<file path="src/rtl/debounce_bank.sv">
// rtl/debounce_bank.sv - N-channel button conditioner: synchroniser, hysteresis integrator, rise/fall/hold pulses
module debounce_bank #(
    parameter int N_CH        = 5,
    parameter int SYNC_STAGES = 2,
    parameter int CNT_W       = 22,
    parameter int TH_HI       = 2**21,
    parameter int TH_LO       = 2**20,
    parameter int HOLD_CYCLES = 50000000,
    parameter int REPEAT_CYC  = 10000000
) (
    input  logic            clk,
    input  logic            rst,
    input  logic [N_CH-1:0] btn_in,
    output logic [N_CH-1:0] level_out,
    output logic [N_CH-1:0] rise,
    output logic [N_CH-1:0] fall,
    output logic [N_CH-1:0] hold
);

    localparam int HMAX      = (HOLD_CYCLES > REPEAT_CYC) ? HOLD_CYCLES : REPEAT_CYC;
    localparam int HW        = (HMAX > 0) ? $clog2(HMAX + 1) : 1;
    localparam int HOLD_LD_I = (HOLD_CYCLES > 0) ? HOLD_CYCLES - 1 : 0;
    localparam int REP_LD_I  = (REPEAT_CYC > 0) ? REPEAT_CYC - 1 : 0;

    localparam logic [CNT_W-1:0] CNT_MAX_C = {CNT_W{1'b1}};
    localparam logic [CNT_W-1:0] TH_HI_C   = CNT_W'(TH_HI);
    localparam logic [CNT_W-1:0] TH_LO_C   = CNT_W'(TH_LO);
    localparam logic [HW-1:0]    HOLD_LD   = HW'(HOLD_LD_I);
    localparam logic [HW-1:0]    REP_LD    = HW'(REP_LD_I);

    for (genvar i = 0; i < N_CH; i++) begin : g_ch
        logic [SYNC_STAGES-1:0] sync_q, sync_d;
        logic [CNT_W-1:0]       cnt_q, cnt_d;
        logic [HW-1:0]          hcnt_q, hcnt_d;
        logic                   level_q, level_d;
        logic                   rise_q, rise_d;
        logic                   fall_q, fall_d;
        logic                   hold_q, hold_d;
        logic                   hdone_q, hdone_d;
        logic                   s;

        assign s = sync_q[SYNC_STAGES-1];

        always_comb begin
            sync_d  = {sync_q[SYNC_STAGES-2:0], btn_in[i]};
            cnt_d   = cnt_q;
            level_d = level_q;
            rise_d  = 1'b0;
            fall_d  = 1'b0;
            hold_d  = 1'b0;
            hcnt_d  = hcnt_q;
            hdone_d = hdone_q;

            if (s && cnt_q != CNT_MAX_C) begin
                cnt_d = cnt_q + CNT_W'(1);
            end else if (!s && cnt_q != '0) begin
                cnt_d = cnt_q - CNT_W'(1);
            end

            // hcnt counts down to the next hold pulse; hdone parks it once no more pulses are due
            if (!level_q) begin
                hcnt_d  = '0;
                hdone_d = 1'b0;
                if (cnt_q >= TH_HI_C) begin
                    level_d = 1'b1;
                    rise_d  = 1'b1;
                    hcnt_d  = HOLD_LD;
                    hdone_d = (HOLD_CYCLES == 0);
                end
            end else if (cnt_q <= TH_LO_C) begin
                level_d = 1'b0;
                fall_d  = 1'b1;
                hcnt_d  = '0;
                hdone_d = 1'b0;
            end else if (!hdone_q) begin
                if (hcnt_q == '0) begin
                    hold_d = 1'b1;
                    if (REPEAT_CYC != 0) begin
                        hcnt_d = REP_LD;
                    end else begin
                        hdone_d = 1'b1;
                    end
                end else begin
                    hcnt_d = hcnt_q - HW'(1);
                end
            end
        end

        always_ff @(posedge clk) begin
            if (rst) begin
                sync_q  <= '0;
                cnt_q   <= '0;
                hcnt_q  <= '0;
                level_q <= 1'b0;
                rise_q  <= 1'b0;
                fall_q  <= 1'b0;
                hold_q  <= 1'b0;
                hdone_q <= 1'b0;
            end else begin
                sync_q  <= sync_d;
                cnt_q   <= cnt_d;
                hcnt_q  <= hcnt_d;
                level_q <= level_d;
                rise_q  <= rise_d;
                fall_q  <= fall_d;
                hold_q  <= hold_d;
                hdone_q <= hdone_d;
            end
        end

        assign level_out[i] = level_q;
        assign rise[i]      = rise_q;
        assign fall[i]      = fall_q;
        assign hold[i]      = hold_q;
    end

endmodule

</file>
<file path="config.mk">
export PLATFORM = asap7
export DESIGN_NAME = debounce_bank
export DESIGN_NICKNAME = d
export VERILOG_FILES = /design/src/rtl/debounce_bank.sv
export SDC_FILE = /design/constraint.sdc
export NUM_CORES = 1
export LEC_CHECK = 0
export BUFFER_PORTS_ARGS = -buffer_cell BUFx4_ASAP7_75t_R
export CAP_MARGIN = 15
export CORE_UTILIZATION = 65
export CORNER = BC
export CTS_CLUSTER_SIZE = 8
export DETAILED_ROUTE_END_ITERATION = 8
export GPL_TIMING_DRIVEN = 0
export PLACE_DENSITY_LB_ADDON = 0.25
export SETUP_SLACK_MARGIN = 20.0
export SLEW_MARGIN = 20
export SYNTH_ARGS = -nofsm -noshare
export SYNTH_HDL_FRONTEND = slang
export SYNTH_SLANG_ARGS = --single-unit
</file>
<file path="constraint.sdc">
# times in ps, capacitances in fF
create_clock -name clk -period 760 [get_ports clk]
set_clock_uncertainty 15 [all_clocks]
set_input_delay 114 -clock clk [delete_from_list [all_inputs] [get_ports clk]]
set_output_delay 114 -clock clk [all_outputs]
set_load 3 [all_outputs]
</file>
-- After elaboration in Yosys (flattened, before gate mapping)
Index checks and enable logic that the tools add are counted.
- register bits after elaboration: 270
- input bits: 7
- output and inout bits: 20
- logic and storage cells: 170
- add/sub/neg operators: 15
- order comparisons: 10
- equal/unequal tests: 5
- mux-type cells: 55
- bitwise logic cells: 5
- reduce and logical (&&, ||, !) cells: 45
- operators by type and width (kind ; count):
    $mux 26 ; 20
    $mux 22 ; 10
    $logic_not 26->1 ; 5
    $sub 26x1->26 const B ; 5
    $add 22x1->22 const B ; 5
    $ge 22x22->1 const B ; 5
    $le 22x21->1 const B ; 5
    $ne 22x22->1 const B ; 5
    $reduce_bool 22->1 ; 5
    $sub 22x1->22 const B ; 5
    $mux 1 ; 25
    $reduce_or 2->1 ; 10
    $reduce_or 3->1 ; 5
    $logic_and 1x1->1 ; 10
    $reduce_bool 2->1 ; 5
    $logic_not 1->1 ; 5
    $not 1->1 ; 5

-- Logic depth before layout (Yosys ltp)
- depth in word-level cells: 4
- depth in mapped cells: 18
- mapped depth without buffers: 14

-- Worst setup path before layout
Ideal clock, no wire load.
- path kind: register to register
- from: register g_ch[4].cnt_q[6]
- to: register g_ch[4].cnt_q[14]
- setup time: 15.0 ps
- data arrival time: 424.5 ps
- required time: 730.0 ps
- slack: 305.5 ps
- stages on the path, launching flop included: 19
- buffers on the path: 4
- clock period less this slack: 454.5 ps
- cell sequence: DFFHQNx1 > BUFx2 > OR4x1 > OR4x1 > BUFx2 > OA21x2 > INVx3 > BUFx3 > BUFx2 > FAx1 > AND4x1 > OA21x2 > OR3x1 > OR4x1 > AOI22x1 > AND4x1 > AO21x1 > XNOR2x2 > AND2x2
- word-level cells in the longest chain between the ends: 3
- elaborated cells on any way between the ends: 9
- classes of those cells: add/sub (2); eq/ne (1); mux (2); reduce/logical (4)
- ends and longest elaborated chain (item ; RTL line ; RTL):
    start, declared ; 33 ; logic [CNT_W-1:0] cnt_q, cnt_d;
    start signal, assigned ; 101 ; cnt_q <= cnt_d;
    $sub 22x1->22 (tied with other cells) ; 57 ; cnt_d = cnt_q - CNT_W'(1);
    $mux 22 (tied with other cells) ; 56 ; end else if (!s && cnt_q != '0) begin
    $mux 22 / $reduce_bool 2->1 (equally long branches) ; - ;
Parallel ways exist; a longest one is shown, timed or not. The select of a mux whose other input is x is not followed.
A chain may end at the register's enable or synchronous reset.

-- Worst setup path after layout
- from: register g_ch[4].cnt_q[9]
- to: register g_ch[4].cnt_q[14]
The elaborated chain is that of the path after synthesis.

==> out/results.ini <==
[grt]
grt_pass1_vias = 15720
grt_use_m3_pct = 24.22
grt_use_m4_pct = 2.222
grt_max_degree = 11
grt_usage_pct = 11.71
grt_use_m2_pct = 28.20
grt_pass1_wl_um = 7349
overflow = 0
grt.busiest_layer = M2

[sta]
period_share_pct = 65.56
slew_headroom_pct = 78.61
tns_ps = 0
rsz0062_at_grt = false
clock.fmax_mhz = 2007
setup_slack_ps = 261.7
whs_ps = 16.84
period_needed_ps = 498.3
hold_viol_final = 0
setup_viol = 0
drv_slew = 0
tightestPinTransition_ps = 68.44

[power]
power.density_nw_per_um2 = 11330
p_leak_nw = 187.0
ir_worst_vdd_mv = 3.065

[cts]
cts_setup_buffers = 0
cts_buffers = 39
tritoncts = done
clock-sinks = 270
htree_levels = 2
clk_pin_slew_ps = 10
root_buffer = BUFx4
insertion_delay_ps = 72
cts_resized = 0
cts.path.max_buffers = 3
holdBufCountCts = 0

[worst_setup_path]
crit_arrival_ps = 544
crit_required_ps = 806
worst-setup-path-type = reg2reg
end_kind = flop
critPathMaxFanout = 10
start_kind = flop

[outcome]
outcome = completed

[yosys]
ys_ff_latch = 270
syn_avg_cell_area_sq_um = 0.1289
async_flop_share_pct = 0
synth_seq_area_share_pct = 31.86
synthFlopType = DFFHQNx1
yosysUniqueCellTypes = 46
yosys_warnings = 1
synthCells = 1917
synthesis.area_sq_um = 247.1
synth_fp_nets = 1929

[detailed_routing]
firstDrtPassIters = 4
drc_errors = 0
viasPerCell = 8.143
routed_wl_um = 4510
vias = 17310
wl_per_cell_um = 2.121
initialDrtViolationCount = 392
ant_nets = 0

[die]
die_area_sq_um = 462.2
die_h_um = 21.50
start_util_pct = 66.32
die_x_um = 21.50
core_area_sq_um = 372.7
pin_count = 27
rows = 71

[final_layout]
final_area_sq_um = 260.5
drive_above_1_share_pct = 41.73
nNetsFinal = 1995
area_delta_synth_final_pct = 5.409
final_util_pct = 69.91
nFillCells = 1974
n_antenna_cell = 0

[place]
portBuffers = 25
dp_hpwl_um = 3204
placed_area_sq_um = 253.8
gp_congestion = 0.6072
post-place-ws_ps = 269.5

[hold_path]
holdCritPathClass = reg2reg

[job]
max_cap_viol_count = 0

cells in the final DEF (no fill, tap or decap), drive strengths merged:
master and instances:
NOR3 6, OR4 46, OR5 20, AOI21 58, XOR2 33, AO31 1, AO221 5, AOI22 6
AND3 117, XNOR2 165, OA21 140, AOI211 5, AND4 91, NAND2 79, OA31 5, DFFHQN 270
OAI21 24, AO21 128, AO22 10, NOR2 59, OA211 60, AND2 148, AOI221 1, FA 5
OA22 9, OR3 38, OA221 2, INV 130, AO32 26, BUF 223, OR2 25, AND5 40
NAND3 5, OAI22 4
Yosys cell counts (46+ instances only):
library cell | count | area share, %
DFFHQNx1 | 270 | 32
XNOR2x2 | 163 | 11
AND2x2 | 147 | 5.2
OA21x2 | 140 | 5.8
BUFx2 | 137 | 4.0
AO21x1 | 124 | 4.4
INVx1 | 124 | 2.2
AND3x1 | 117 | 4.1
AND4x1 | 90 | 3.7
NAND2x1 | 79 | 2.8
OA211x2 | 60 | 2.8
NOR2x1 | 59 | 2.1
AOI21x1 | 58 | 2.7
OR4x1 | 46 | 1.9
registers in the layout, summed over array words and instances, names as in the netlist:
signal,count
g_ch.rise_q,5
g_ch.hcnt_q,130
g_ch.level_q,5
g_ch.hold_q,5
g_ch.sync_q,10
g_ch.fall_q,5
g_ch.cnt_q,110
worst max-delay path, stage by stage, from the launching register on:
cell	delay, ps
DFFHQNx1	34
BUFx2	24
OR4x1	36
OR4x1	28
BUFx2	23
OA21x2	28
INVx3	16
BUFx3	23
BUFx2	30
FAx1	34
AND4x1	22
OA21x2	23
OR3x1	22
OR4x1	29
AOI22x1	19
AND4x1	24
AO21x1	13
XNOR2x2	20
AND2x2	14
cells by family after synthesis:
kind of cell	count (synthesis)	share of synthesized area [%]
simple gates	674	26.23
compound gates	484	21.37
buf+inv	286	7.268
flops	270	31.86
xor+xnor	198	12.86
fa+ha+maj	5	0.4130
final timing paths:
check	slack, ps	startpoint	depth (start not counted)	endpoint
worst max-delay path	262	g_ch[4].cnt_q[9]	18	g_ch[4].cnt_q[14]
worst min-delay path	17	g_ch[2].sync_q[0]	1	g_ch[2].sync_q[1]
worst max register to register	262	g_ch[4].cnt_q[9]	18	g_ch[4].cnt_q[14]
worst min register to register	17	g_ch[2].sync_q[0]	1	g_ch[2].sync_q[1]
stage by stage:
step	std cells	power, mW
after global routing	2126	3.044
after global placement	2084	2.527
after floorplan	1917	2.417
after detailed placement	2084	2.544
after CTS	2126	2.946
final	2126	2.951
report_power, final:
part           total, mW  internal (mW)  leakage, nW  switching [mW]
Sequential         0.786          0.711         44.1          0.0745
Clock              0.404          0.221         5.69           0.184
Combinational       1.76          0.953          137           0.808
Total               2.95           1.89          187            1.07
area by class of cell:
type	count	area (sq um)	share of cell area [%]
repair buffers	25	2.552	0.9794
flip-flops and latches	270	78.73	30.22
well taps	142	4.141	1.589
clock inverters	1	0.07290	0.02798
multi-input cells	1361	150.5	57.75
plain buffers	157	12.20	4.684
inverters	129	5.759	2.211
clock buffers	41	6.605	2.535
layer usage:
metal | routed length (um) | share of wire [%] | vias to the layer above
M7 | 0 | 0 | -
M6 | 0 | 0 | 0
M5 | 83 | 1.8 | 0
M4 | 453 | 10 | 99
M3 | 2219 | 49 | 1005
M2 | 1753 | 39 | 9351
M1 | - | - | 6856
(Power assumes the default switching activity.)
